`src/rtl/reg_scoreboard.sv`:
```
// Register scoreboard: one pending-write bit per architectural register, with same-cycle
// writeback bypass on RAW/WAW checks and a sticky flag for writebacks nothing was waiting on.
module reg_scoreboard #(
    parameter int ADDR_W   = 5,
    parameter int NREG     = 2**ADDR_W,
    parameter int ZERO_REG = 31
) (
    input  logic              clk,
    input  logic              reset,
    input  logic              iss_en,
    input  logic [ADDR_W-1:0] iss_rd,
    input  logic              rs1_en,
    input  logic [ADDR_W-1:0] rs1,
    input  logic              rs2_en,
    input  logic [ADDR_W-1:0] rs2,
    input  logic              wb_en,
    input  logic [ADDR_W-1:0] wb_rd,
    output logic              iss_accept,
    output logic              stall,
    output logic              rs1_busy,
    output logic              rs2_busy,
    output logic [NREG-1:0]   busy_vec,
    output logic [ADDR_W:0]   busy_cnt,
    output logic              err
);

    function automatic logic is_zero(input logic [ADDR_W-1:0] a);
        return 32'(a) == ZERO_REG;
    endfunction

    function automatic logic in_range(input logic [ADDR_W-1:0] a);
        return 32'(a) < NREG;
    endfunction

    function automatic logic [NREG-1:0] decode(input logic en, input logic [ADDR_W-1:0] a);
        logic [NREG-1:0] oh;
        oh = '0;
        for (int i = 0; i < NREG; i++)
            if (en && !is_zero(a) && in_range(a) && (32'(a) == i))
                oh[i] = 1'b1;
        return oh;
    endfunction

    // Out-of-range addresses read as "not busy" rather than indexing past the vector.
    function automatic logic bit_of(input logic [NREG-1:0] v, input logic [ADDR_W-1:0] a);
        logic b;
        b = 1'b0;
        for (int i = 0; i < NREG; i++)
            if (32'(a) == i)
                b = v[i];
        return b;
    endfunction

    function automatic logic [ADDR_W:0] popcount(input logic [NREG-1:0] v);
        logic [ADDR_W:0] c;
        c = '0;
        for (int i = 0; i < NREG; i++)
            c = c + (ADDR_W+1)'(v[i]);
        return c;
    endfunction

    function automatic logic wb_hit(input logic [ADDR_W-1:0] x);
        return wb_en && (wb_rd == x) && !is_zero(x);
    endfunction

    logic [NREG-1:0]  iss_onehot;
    logic [NREG-1:0]  wb_onehot;
    logic [NREG-1:0]  busy_nxt;
    logic             rd_clear;
    logic             wb_bad;

    always_comb begin
        rs1_busy   = rs1_en && !is_zero(rs1) && bit_of(busy_vec, rs1) && !wb_hit(rs1);
        rs2_busy   = rs2_en && !is_zero(rs2) && bit_of(busy_vec, rs2) && !wb_hit(rs2);
        rd_clear   = is_zero(iss_rd) || !bit_of(busy_vec, iss_rd) || wb_hit(iss_rd);
        iss_accept = iss_en && rd_clear && !rs1_busy && !rs2_busy;
        stall      = iss_en && !iss_accept;
        iss_onehot = decode(iss_accept, iss_rd);
        wb_onehot  = decode(wb_en, wb_rd);
        // Issue set is applied after the writeback clear so a same-cycle rewrite stays pending.
        busy_nxt   = (busy_vec & ~wb_onehot) | iss_onehot;
        wb_bad     = wb_en && !is_zero(wb_rd) && (!in_range(wb_rd) || !bit_of(busy_vec, wb_rd));
    end

    always_ff @(posedge clk or posedge reset) begin
        if (reset) begin
            busy_vec <= '0;
            busy_cnt <= '0;
            err      <= 1'b0;
        end else begin
            busy_vec <= busy_nxt;
            busy_cnt <= popcount(busy_nxt);
            err      <= err | wb_bad;
        end
    end

endmodule

```
`config.mk`:
```
export PLATFORM = ihp-sg13g2
export DESIGN_NAME = reg_scoreboard
export DESIGN_NICKNAME = d
export VERILOG_FILES = /design/src/rtl/reg_scoreboard.sv
export SDC_FILE = /design/constraint.sdc
export NUM_CORES = 1
export LEC_CHECK = 0
export CAP_MARGIN = 20
export CORE_ASPECT_RATIO = 0.5
export CORE_MARGIN = 22
export CORE_UTILIZATION = 25
export CTS_BUF_LIST = sg13g2_buf_2
export DETAILED_ROUTE_END_ITERATION = 8
export DONT_BUFFER_PORTS = 1
export GPL_ROUTABILITY_DRIVEN = 0
export PLACE_DENSITY = 0.37
export SLEW_MARGIN = 15
export SYNTH_ARGS = -nofsm -noshare
export SYNTH_HDL_FRONTEND = slang
export SYNTH_SLANG_ARGS = --single-unit
```
`constraint.sdc`:
```
create_clock -name clk -period 4.13 [get_ports clk]
set_clock_uncertainty 0.05 [all_clocks]
set_input_delay 0.2065 -clock clk [delete_from_list [all_inputs] [get_ports clk]]
set_output_delay 0.2065 -clock clk [all_outputs]
set_load 0.03 [all_outputs]
```
* After elaboration in Yosys (flattened, before gate mapping) *
Index checks and enable logic that the tools add are counted.

storage, ports and cells
  register bits = 39
  ROM bits = 0
  word-level logic and storage cells = 457
  output and inout bits = 43
  bits in writable memories = 0
  memories kept = 0
  bits in latches = 0
  input bits = 26

operators by class
  mux-type cells = 192
  multipliers = 0
  $lt $le $gt $ge = 0
  add/subtract/negate cells = 31
  divide/modulo/power cells = 0
  bitwise operators = 4
  reductions and logical operators = 100
  shifts and indexed selects = 0
  equal/unequal tests = 127

operators with widths
  kind                                                                    count
  5-bit equality test (second input constant)                             64
  1-bit 2-to-1 mux                                                        192
  5-bit by 4-bit equality test with 1-bit output (second input constant)  32
  6-bit by 1-bit adder with 6-bit output                                  26
  1-bit logical AND                                                       83
  5-bit by 3-bit equality test with 1-bit output (second input constant)  16
  5-bit by 2-bit equality test with 1-bit output (second input constant)  8
  32-bit AND                                                              1
  32-bit inverter                                                         1
  32-bit OR                                                               1
  5-bit by 1-bit equality test with 1-bit output (second input constant)  4
  5-bit zero test                                                         4
  5-bit equality test                                                     3
  1-bit zero test                                                         11
  5-bit by 1-bit adder with 6-bit output                                  1
  4-bit by 1-bit adder with 5-bit output                                  1
  3-bit by 1-bit adder with 4-bit output                                  1
  2-bit by 1-bit adder with 3-bit output                                  1
  1-bit by 1-bit adder with 2-bit output                                  1
  1-bit logical OR                                                        2
  1-bit OR                                                                1

* Longest topological paths before layout *
Gate-level depths: netlist of the first run.

  depth after elaboration = 74
  mapped depth = 27

* Least setup slack after synthesis of the first run *
OpenSTA, ideal clock, no wires.

  path kind = input to register
  start point = input rs2[1]
  end point = register busy_cnt[3]
  arrival time = 3.251 ns
  slack = 0.706 ns
  path buffers = 6
  required time = 3.957 ns
  stages = 24
  cell sequence = buf_4 buf_8 mux4_1 a221oi_1 a221oi_1 buf_2 a21o_1 buf_4 o21ai_1 buf_1 xor2_1 mux2_1 buf_1 nand4_1 and4_1 a22oi_1 o21ai_1 mux2_1 nor4_1 xor2_1 o21ai_1 and2_1 a21o_1 xnor2_1

RTL lines
  item                                                      line  source
  start: declaration                                        15    input logic [ADDR_W-1:0] rs2,
  5-bit zero test                                           49    if (32'(a) == i)
  1-bit 2-to-1 mux (32 in a row)                            49
  1-bit logical AND                                         74    rs2_busy = rs2_en && !is_zero(rs2) && bit_of(busy_vec, rs2) && !wb_hit(rs2);
  1-bit logical AND (*)                                     74
  named net rs2_busy                                        21    output logic rs2_busy,
  1-bit zero test (*)                                       76    iss_accept = iss_en && rd_clear && !rs1_busy && !rs2_busy;
  1-bit logical AND (*)                                     76
  1-bit logical AND (*) (2 in a row)                        39    if (en && !is_zero(a) && in_range(a) && (32'(a) == i))
  1-bit 2-to-1 mux (*)                                      39
  32-bit OR (*)                                             81    busy_nxt = (busy_vec & ~wb_onehot) | iss_onehot;
  named net busy_nxt[19]                                    68    logic [NREG-1:0] busy_nxt;
  6-bit by 1-bit adder with 6-bit output (*) (13 in a row)  58    c = c + (ADDR_W+1)'(v[i]);
  end signal: assignment                                    92    busy_cnt <= popcount(busy_nxt);
  end: declaration                                          23    output logic [ADDR_W:0] busy_cnt,

Mark *: on every way through the listed nets, which the timed path passes. The rest lies on a longest branch.

* Worst setup path in the final report of the first run *
  start point = register busy_vec[0]
  end point = register busy_cnt[3]

between the ends
  cells in the longest elaborated chain, start to end = 73

RTL lines
  item                                                  line  source
  start: declaration                                    22    output logic [NREG-1:0] busy_vec,
  start signal: assignment                              91    busy_vec <= busy_nxt;
  1-bit 2-to-1 mux (32 in a row)                        49
  1-bit zero test                                       75    rd_clear = is_zero(iss_rd) || !bit_of(busy_vec, iss_rd) || wb_hit(iss_rd);
  1-bit logical OR (2 in a row)                         75
  1-bit logical AND (3 in a row)                        76
  1-bit logical AND (2 in a row)                        39
  1-bit 2-to-1 mux                                      39
  32-bit OR (*)                                         81
  1-bit by 1-bit adder with 2-bit output                58
  2-bit by 1-bit adder with 3-bit output                58
  3-bit by 1-bit adder with 4-bit output                58
  4-bit by 1-bit adder with 5-bit output                58
  5-bit by 1-bit adder with 6-bit output                58
  6-bit by 1-bit adder with 6-bit output (25 in a row)  58
  6-bit by 1-bit adder with 6-bit output (*)            58

Mark *: on every way between the ends. The rest lies on a longest branch, timed or not.

==> impl_metrics.json, run 1 <==
{
  "drv_fanout": 0,
  "initial_core_util_pct": 25.3,
  "dp_hpwl_um": 27300,
  "ys_warn_count": 1,
  "tns_ps": 0,
  "syn-cell-area_mm2": 0.0100,
  "synth_top_area_share_pct": 18.6,
  "via_count": 6325,
  "netlist_instances": 852,
  "worst_pin_slew_ps": 425,
  "nets": 887,
  "drc": 0,
  "drive_gt1_share_pct": 4.88,
  "die_x_um": 327,
  "route.detailed.wl_per_inst_um": 40.2,
  "drv_cap": 0,
  "first_pass_iters": 5,
  "die_y_um": 186,
  "io_pins": 69,
  "row_count": 37,
  "portBuffers": 0,
  "hold_violations": 0,
  "setup.worst_path.start_class": "flip-flop",
  "ir_worst_vdd_mv": 5.71,
  "ys_seq_area_share_pct": 18.6,
  "diodes": 0,
  "fmax_mhz": 264,
  "drt_iter0_drc": 351,
  "vias_per_cell": 7.35,
  "crit_fanout": 5,
  "min_period_ps": 3790,
  "ant_nets": 0,
  "busiest_layer": "Metal2",
  "grt_pass1_wl_um": 49300,
  "use_metal2_pct": 16.8,
  "use_metal4_pct": 0.0724,
  "leakagePower_nw": 1870,
  "antenna_found_initial": 0,
  "worstPathArrival_ps": 3890,
  "finalSetupViolCount": 0,
  "synthTopCellsByArea": "dfrbpq_1 19%, o21ai_1 10%, nand2_1 5.7%, xnor2_1 5.5%, nand3_1 5.4%",
  "yosysTopAreaCell": "dfrbpq_1",
  "rsz0062_at_grt": "no",
  "area_growth_pct": -1.83,
  "power_per_cell_area_mw_per_mm2": 312,
  "maxSlewHeadroom_pct": 83.0,
  "tritoncts": "built",
  "grt_use_metal3_pct": 13.0,
  "drv_slew": 0,
  "final_util_pct": 24.9,
  "synthDistinctLibCells": 41,
  "post-route-period-util_pct": 91.9,
  "clock_sinks": 38,
  "final_cell_mix": "113 x o21ai_1, 79 x nand2_1, 74 x buf_1",
  "crit_path_end_kind": "flip-flop",
  "numCtsBuffers": 9,
  "cts.clk_slew.worst_paths_ps": 80,
  "clock_latency_ps": 300,
  "hold_path.class": "input pin to flip-flop",
  "wl_um": 34600,
  "final_common_cell": "o21ai_1",
  "clockBufferDepth": 2,
  "fill_cells": 2863,
  "status": "complete, no violations",
  "cts.htree.levels": 3,
  "tap_cells": 0,
  "avgSynthCellArea_um2": 11.8,
  "dieArea_mm2": 0.0608,
  "grt_use_total_pct": 7.36,
  "ys_ff_latch": 38,
  "grt_overflow": 0,
  "first_global_vias": 6250,
  "cts-root-buf": "buf_2",
  "cts_hold_buf": 0,
  "design.core.area_mm2": 0.0396,
  "required_ps": 4230,
  "critical_path_class": "flip-flop to flip-flop",
  "grt_max_degree": 29
}
-- layer usage --
metal | wire length, um | part of all wire, %
Metal2 | 16200 | 47
Metal3 | 17000 | 49
Metal5 | 30 | 0.087
Metal4 | 1380 | 4.0
-- sequential cells by signal (all words and copies together), names as in the netlist --
register / flops
err: 1
busy_cnt: 6
busy_vec: 31
-- worst paths after layout --
kind / from / endpoint / slack, ps / cells past startpoint
worst max-delay path: busy_vec[0]$_DFF_PP0_ / busy_cnt[3]$_DFF_PP0_ / 340 / 22
max in group asynchronous: reset / busy_vec[5]$_DFF_PP0_ / 3160 / 4
worst min register to register: err$_DFF_PP0_ / err$_DFF_PP0_ / 360 / 1
min in group asynchronous: reset / busy_cnt[5]$_DFF_PP0_ / 130 / 1
worst min-delay path: wb_rd[4] / err$_DFF_PP0_ / 80 / 3
worst max register to register: busy_vec[0]$_DFF_PP0_ / busy_cnt[3]$_DFF_PP0_ / 340 / 22
-- metrics by stage --
stage | power (W) | hold WS [ps] | std cells | cell area [um2] | setup WS (ps)
global route | 0.00337 | 95.7 | 861 | 9850 | 18.7
CTS | 0.00305 | 82.0 | 844 | 9690 | 59.4
finish | 0.00307 | 81.6 | 861 | 9850 | 336
detailed placement | 0.00289 | 340 | 833 | 9590 | 86.9
floorplan | 0.00242 | 309 | 853 | 10000 | 706
global placement | 0.00288 | 341 | 833 | 9590 | 15.6
-- report_power, final --
group,switching (W),internal (W)
Combinational,0.00124,0.000837
Clock,0.0000988,0.0000447
Sequential,0.000165,0.000685
-- cell type report --
class	count	area, um2	share of cell area, %
multi-input cells	697	7080	71.9
clock inverters	2	10.9	0.111
repair buffers	84	633	6.43
inverters	29	160	1.62
tie cells	2	14.5	0.147
flip-flops and latches	38	1870	19.0
clock buffers	9	81.6	0.829
-- cells by family (layout without fill, tap and decap cells) --
logic type             count (synthesis)  in the layout  share of synthesized area (%)
AND/OR/NAND/NOR                      392            392                           35.8
AO/OA/AOI/OAI                        232            232                           23.1
flip-flops                            38             38                           18.6
other                                  1              2                         0.0724
buffers and inverters                116            124                           10.9
multiplexers                          24             24                           4.54
XOR/XNOR                              49             49                           7.09
-- Yosys cell counts (all sizes together) --
cell type and instances:
and3 5, nand3 60, and4 7, or4 4
nor4 7, and2 33, nand4 34, mux2 23
nor3 20, xor2 11, a221oi 13, a22oi 32
inv 29, nand3b 14, or2 11, or3 5
xnor2 38, nor2 55, o21ai 113, dfrbpq 38
tielo 1, a21oi 56, nand2b 19, buf 87
mux4 1, a21o 18, nand2 80, nor2b 38
-- timing repair --
action,4_1_cts,5_1_grt
endpoints found under the setup margin,0,4
resized for setup,0,10
setup buffers,0,17
-- critical path: stages, from the launching register on --
cell	delay (ps)
dfrbpq_1	240
buf_1	210
nand2_1	70
nand3_1	140
a22oi_1	160
nand4_1	150
buf_1	160
a221oi_1	210
a221oi_1	140
a221oi_1	250
xnor2_1	220
buf_1	130
o21ai_1	80
nor3_2	110
xnor2_1	190
buf_1	160
a21o_1	130
nand4_1	130
xnor2_1	190
xor2_1	200
nand3_1	110
a21o_1	150
xnor2_1	100
Note: power is estimated with default switching activity, not from simulation.
==> run 2: changes to the inputs <==
CORE_ASPECT_RATIO = 1.5   (was 0.5)
==> run 2 against run 1 <==
Effect of this change: clock power up 5%; via count up 5.7%; first-iteration DRC count up 58%; largest power group unchanged; register-to-register slack about the same; sequential power about the same; sequential share of layout area down 0.33 points; largest cell class unchanged; highest routed layer unchanged.
==> impl_metrics.json, run 2 (synthesis results as in run 1) <==
{
  "initial_core_util_pct": 25.4,
  "wl_um": 38500,
  "grt_pass1_wl_um": 53700,
  "grt_use_total_pct": 8.42,
  "diodes": 0,
  "first_global_vias": 6151,
  "crit_fanout": 7,
  "ir_worst_vdd_mv": 1.86,
  "clockBufferDepth": 2,
  "dieArea_mm2": 0.0601,
  "power_w": 0.00319,
  "vias_per_cell": 7.59,
  "grt_overflow": 0,
  "fmax_mhz": 263,
  "critPathMaxStageDelay_ps": 330,
  "leakagePower_nw": 1840,
  "critical_path_class": "flip-flop to flip-flop",
  "tritoncts": "built",
  "antenna_found_initial": 0,
  "ant_nets": 0,
  "cts_hold_buf": 0,
  "status": "complete, no violations",
  "io_pins": 69,
  "hold_violations": 0,
  "min_period_ps": 3800,
  "drt_iter0_drc": 556,
  "final_cell_mix": "113 x o21ai_1, 89 x buf_1, 79 x nand2_1",
  "cpLargestDelayFamily": "simple AND/OR/NAND/NOR gates",
  "clock_sinks": 38,
  "finalSetupViolCount": 0,
  "hold_path.class": "input pin to flip-flop",
  "top_regs": "busy_vec x31, busy_cnt x6, err x1",
  "nets": 906,
  "via_count": 6683,
  "setup_ws_ps": 326,
  "first_pass_iters": 5,
  "post-place-ws_ps": 100,
  "drv_slew": 0,
  "dp_hpwl_um": 31300,
  "worst_pin_slew_ps": 502,
  "cp_common_cell": "nand4_1",
  "metal2Wirelength_um": 19800,
  "post-route-period-util_pct": 92.1,
  "drv_cap": 0,
  "final_common_cell": "o21ai_1",
  "highest_layer": "Metal5",
  "fill_cells": 2915,
  "route.detailed.wl_per_inst_um": 43.8,
  "cts-root-buf": "buf_2",
  "design.core.area_mm2": 0.0395,
  "cts.htree.levels": 3,
  "drv_fanout": 0,
  "tap_cells": 0,
  "row_count": 64,
  "top_register": "busy_vec",
  "numCtsBuffers": 9,
  "cp_cell_sequence": "inv_1, o21ai_1, a22oi_1, or2_1, nand4_1, buf_4, a221oi_1, buf_2, buf_2, nand4_1, a21o_1, mux2_1, nand4_1, and4_1, and4_1, or3_1, mux2_1, nor4_1, xor2_1, o21ai_1, and2_1, a21o_1, xnor2_1",
  "cts.clk_slew.worst_paths_ps": 70,
  "portBuffers": 0,
  "maxSlewHeadroom_pct": 80.0,
  "required_ps": 4240,
  "largest_reg_flops": 31,
  "crit_path_end_kind": "flip-flop",
  "clock_latency_ps": 300,
  "route.metal3.wl_um": 13900,
  "drive_gt1_share_pct": 4.66,
  "area_growth_pct": -0.398,
  "worst_path_max_delay_cell": "dfrbpq_1",
  "setup.worst_path.start_class": "flip-flop",
  "grt_max_degree": 29,
  "route.metal4.wl_um": 4830,
  "drc": 0,
  "die_y_um": 289,
  "power_per_cell_area_mw_per_mm2": 320,
  "die_x_um": 208,
  "worstPathArrival_ps": 3910,
  "path_buf_inv": 4
}
-- run 2: changes by cell type in the layout (fill, tap and decap cells not counted) --
cell      delta
buf_1       +15
a21oi_1      +1
a21o_1       +1
buf_4        +2
dfrbpq_1     +3
dfrbpq_2     -3
buf_2        +2
a21o_2       -1
a21oi_2      -1
-- run 2: report_power, final --
part           internal [W]  total (W)  switching (W)
combinational      0.000904    0.00219        0.00129
sequential         0.000683   0.000847       0.000164
clock             0.0000447   0.000152       0.000106
total               0.00163    0.00319        0.00156
-- run 2: cell type report --
class / instances / area (um2) / area share [%]
inverter: 29 / 160 / 1.60
multi-input combinational: 697 / 7070 / 70.8
tie: 2 / 14.5 / 0.145
timing repair buffer: 103 / 789 / 7.90
clock buffer: 9 / 81.6 / 0.817
sequential: 38 / 1870 / 18.7
clock inverter: 2 / 10.9 / 0.109
-- run 2: what timing repair did --
item,CTS,global route
gates resized for setup,0,3
endpoints found under the setup margin,0,4
setup buffers,0,18
-- run 2: worst register-to-register path, stage by stage, from the launching register on --
cell and delay [ps]:
dfrbpq_1 330, inv_1 160, o21ai_1 100, a22oi_1 100
or2_1 110, nand4_1 120, buf_4 120, a221oi_1 150
buf_2 150, buf_2 140, nand4_1 210, a21o_1 200
mux2_1 210, nand4_1 80, and4_1 180, and4_1 200
or3_1 140, mux2_1 170, nor4_1 170, xor2_1 140
o21ai_1 120, and2_1 130, a21o_1 130, xnor2_1 90
-- run 2: worst paths after layout --
check                      slack (ps)  cells after the start             startpoint                    end
setup / recovery                  330                     23  busy_vec[5]$_DFF_PP0_  busy_cnt[3]$_DFF_PP0_
hold / removal                     90                      3               wb_rd[4]          err$_DFF_PP0_
setup reg to reg                  330                     23  busy_vec[5]$_DFF_PP0_  busy_cnt[3]$_DFF_PP0_
hold reg to reg                   350                      1          err$_DFF_PP0_          err$_DFF_PP0_
max in group asynchronous        3010                      4                  reset  busy_vec[0]$_DFF_PP0_
min in group asynchronous         130                      1                  reset  busy_cnt[5]$_DFF_PP0_
-- run 2: metal layers --
metal | vias up | GRT usage (%)
Metal5 | - | 0
Metal4 | 11 | 1.84
Metal3 | 405 | 10.4
Metal2 | 3190 | 22.9
Metal1 | 3077 | -
-- run 2: per-stage QoR --
step	instance area, um2	utilization (%)	std cells	hold slack, ps	setup TNS, ps
after CTS	9820	24.9	862	85.2	0
final	9990	25.3	880	87.2	0
after floorplan	10000	-	853	309	0
after detailed placement	9730	24.6	851	338	0
after global routing	9990	25.3	880	77.0	-26.1
after global placement	9730	24.6	851	338	0
==> run 3: changes to the inputs <==
HOLD_SLACK_MARGIN = 0.12   (was unset)
==> run 3 against run 2 <==
Effect of this change: design area grew 0.82%; worst hold slack better by 72 ps; power up 0.18%; wire length rose by 0.46%; maximum frequency down 1.6%; cell count is 0.57% higher; worst setup slack got worse by 62 ps; sequential power barely moved; sequential share of layout area is 0.15 points lower; clock power about the same; die area stayed put; core utilization increased by 0.21 points.
==> impl_metrics.json, run 3 (synthesis results as in run 1) <==
{
  "post-place-ws_ps": 100,
  "drv_cap": 0,
  "tns_ps": 0,
  "seqCellArea_mm2": 0.00187,
  "clock_latency_ps": 300,
  "dieArea_mm2": 0.0601,
  "diodes": 0,
  "route.detailed.wl_per_inst_um": 43.7,
  "ant_nets": 0,
  "required_ps": 4230,
  "drive_gt1_share_pct": 4.63,
  "grt_use_total_pct": 8.45,
  "final_cell_mix": "113 x o21ai_1, 89 x buf_1, 79 x nand2_1",
  "worst_path_max_delay_cell": "dlygate4sd3_1",
  "tritoncts": "built",
  "initial_core_util_pct": 25.4,
  "drv_slew": 0,
  "cts-root-buf": "buf_2",
  "cts.clk_slew.worst_paths_ps": 80,
  "final_util_pct": 25.5,
  "final_common_cell": "o21ai_1",
  "top_regs": "busy_vec x31, busy_cnt x6, err x1",
  "min_period_ps": 3870,
  "grt_overflow": 0,
  "stdcell_count": 885,
  "largest_reg_flops": 31,
  "drc": 0,
  "area_growth_pct": 0.415,
  "crit_fanout": 15,
  "status": "complete, no violations",
  "wl_um": 38700,
  "numCtsBuffers": 9,
  "portBuffers": 0,
  "finalSetupViolCount": 0,
  "crit_path_end_kind": "flip-flop",
  "worstPathArrival_ps": 3970,
  "worst_pin_slew_ps": 518,
  "vias_per_cell": 7.62,
  "critPathMaxStageDelay_ps": 360,
  "hold_violations": 0,
  "critical_path_class": "input pin to flip-flop",
  "first_pass_iters": 4,
  "post-route-period-util_pct": 93.6,
  "maxSlewHeadroom_pct": 79.3,
  "die_y_um": 289,
  "clockBufferDepth": 2,
  "path_buf_inv": 5,
  "dp_hpwl_um": 31300,
  "tap_cells": 0,
  "row_count": 64,
  "cpLargestDelayFamily": "compound AO/OA/AOI/OAI gates",
  "io_pins": 69,
  "cts.htree.levels": 3,
  "cp_common_cell": "xnor2_1",
  "place_inst": 851,
  "top_register": "busy_vec",
  "fill_cells": 2914,
  "first_global_vias": 6163,
  "leakagePower_nw": 1840,
  "design.core.area_mm2": 0.0395,
  "drv_fanout": 0,
  "multi_input_area_mm2": 0.00707,
  "die_x_um": 208,
  "ir_worst_vdd_mv": 1.87,
  "power_per_cell_area_mw_per_mm2": 318,
  "antenna_found_initial": 0,
  "setup_ws_ps": 264,
  "nets": 911,
  "setup.worst_path.start_class": "input pin",
  "drt_iter0_drc": 515,
  "grt_pass1_wl_um": 53800,
  "via_count": 6742,
  "fmax_mhz": 259,
  "grt_max_degree": 29,
  "clock_sinks": 38,
  "hold_path.class": "input pin to flip-flop"
}
-- run 3: cell types whose count changed in the layout (fill, tap and decap cells not counted), sizes merged --
cell | previous run | this run
dlygate4sd3 | 0 | 5
-- run 3: worst paths after layout --
kind | start | to | slack, ps | depth (start not counted)
min | iss_rd[0] | busy_vec[3]$_DFF_PP0_ | 160 | 2
max | iss_rd[1] | busy_cnt[3]$_DFF_PP0_ | 260 | 25
min reg2reg | err$_DFF_PP0_ | err$_DFF_PP0_ | 350 | 1
max reg2reg | busy_vec[5]$_DFF_PP0_ | busy_cnt[3]$_DFF_PP0_ | 300 | 23
min in group asynchronous | reset | busy_cnt[5]$_DFF_PP0_ | 520 | 2
max in group asynchronous | reset | busy_vec[0]$_DFF_PP0_ | 2630 | 5
-- run 3: metal layers --
| metal | track usage, % | up-vias | wire length, um |
|---|---|---|---|
| Metal3 | 10.5 | 402 | 14000 |
| Metal1 | - | 3088 | - |
| Metal2 | 23.0 | 3244 | 20300 |
| Metal4 | 1.84 | 8 | 4430 |
| Metal5 | 0 | - | 22 |
-- run 3: through the flow --
stage               total power (W)  hold slack (ps)  area [um2]
floorplan                   0.00242              309       10000
global placement            0.00303              338        9730
detailed placement          0.00301              338        9730
CTS                         0.00318              130        9870
global route                0.00348              121       10100
finish                      0.00320              159       10100
-- run 3: power by group --
group          internal [W]  switching (W)  total (W)
registers          0.000683       0.000164   0.000847
clock network     0.0000447       0.000105   0.000152
logic              0.000907        0.00129    0.00220
-- run 3: what timing repair did --
| action | 4_1_cts | 5_1_grt |
|---|---|---|
| gates resized for setup | 0 | 3 |
| endpoints found under the hold margin | 4 | 5 |
| hold buffers | 3 | 2 |
| setup buffers | 0 | 18 |
| endpoints found under the setup margin | 0 | 4 |
-- run 3: area by class of cell --
class | instances | share of cell area, %
Clock inverter | 2 | 0.108
Clock buffer | 9 | 0.811
Inverter | 29 | 1.59
Tie cell | 2 | 0.144
Sequential cell | 38 | 18.5
Multi-Input combinational cell | 697 | 70.2
Timing Repair Buffer | 108 | 8.65
-- run 3: worst reg2reg max path, delay by kind of cell, from the launching register on --
family	cells	stage delay, ps
muxes	2	390
DFF	1	340
buffers and inverters	4	590
AOI/OAI and AO/OA	6	800
xor gates and xnor gates	2	230
and+or+nand+nor	9	1340
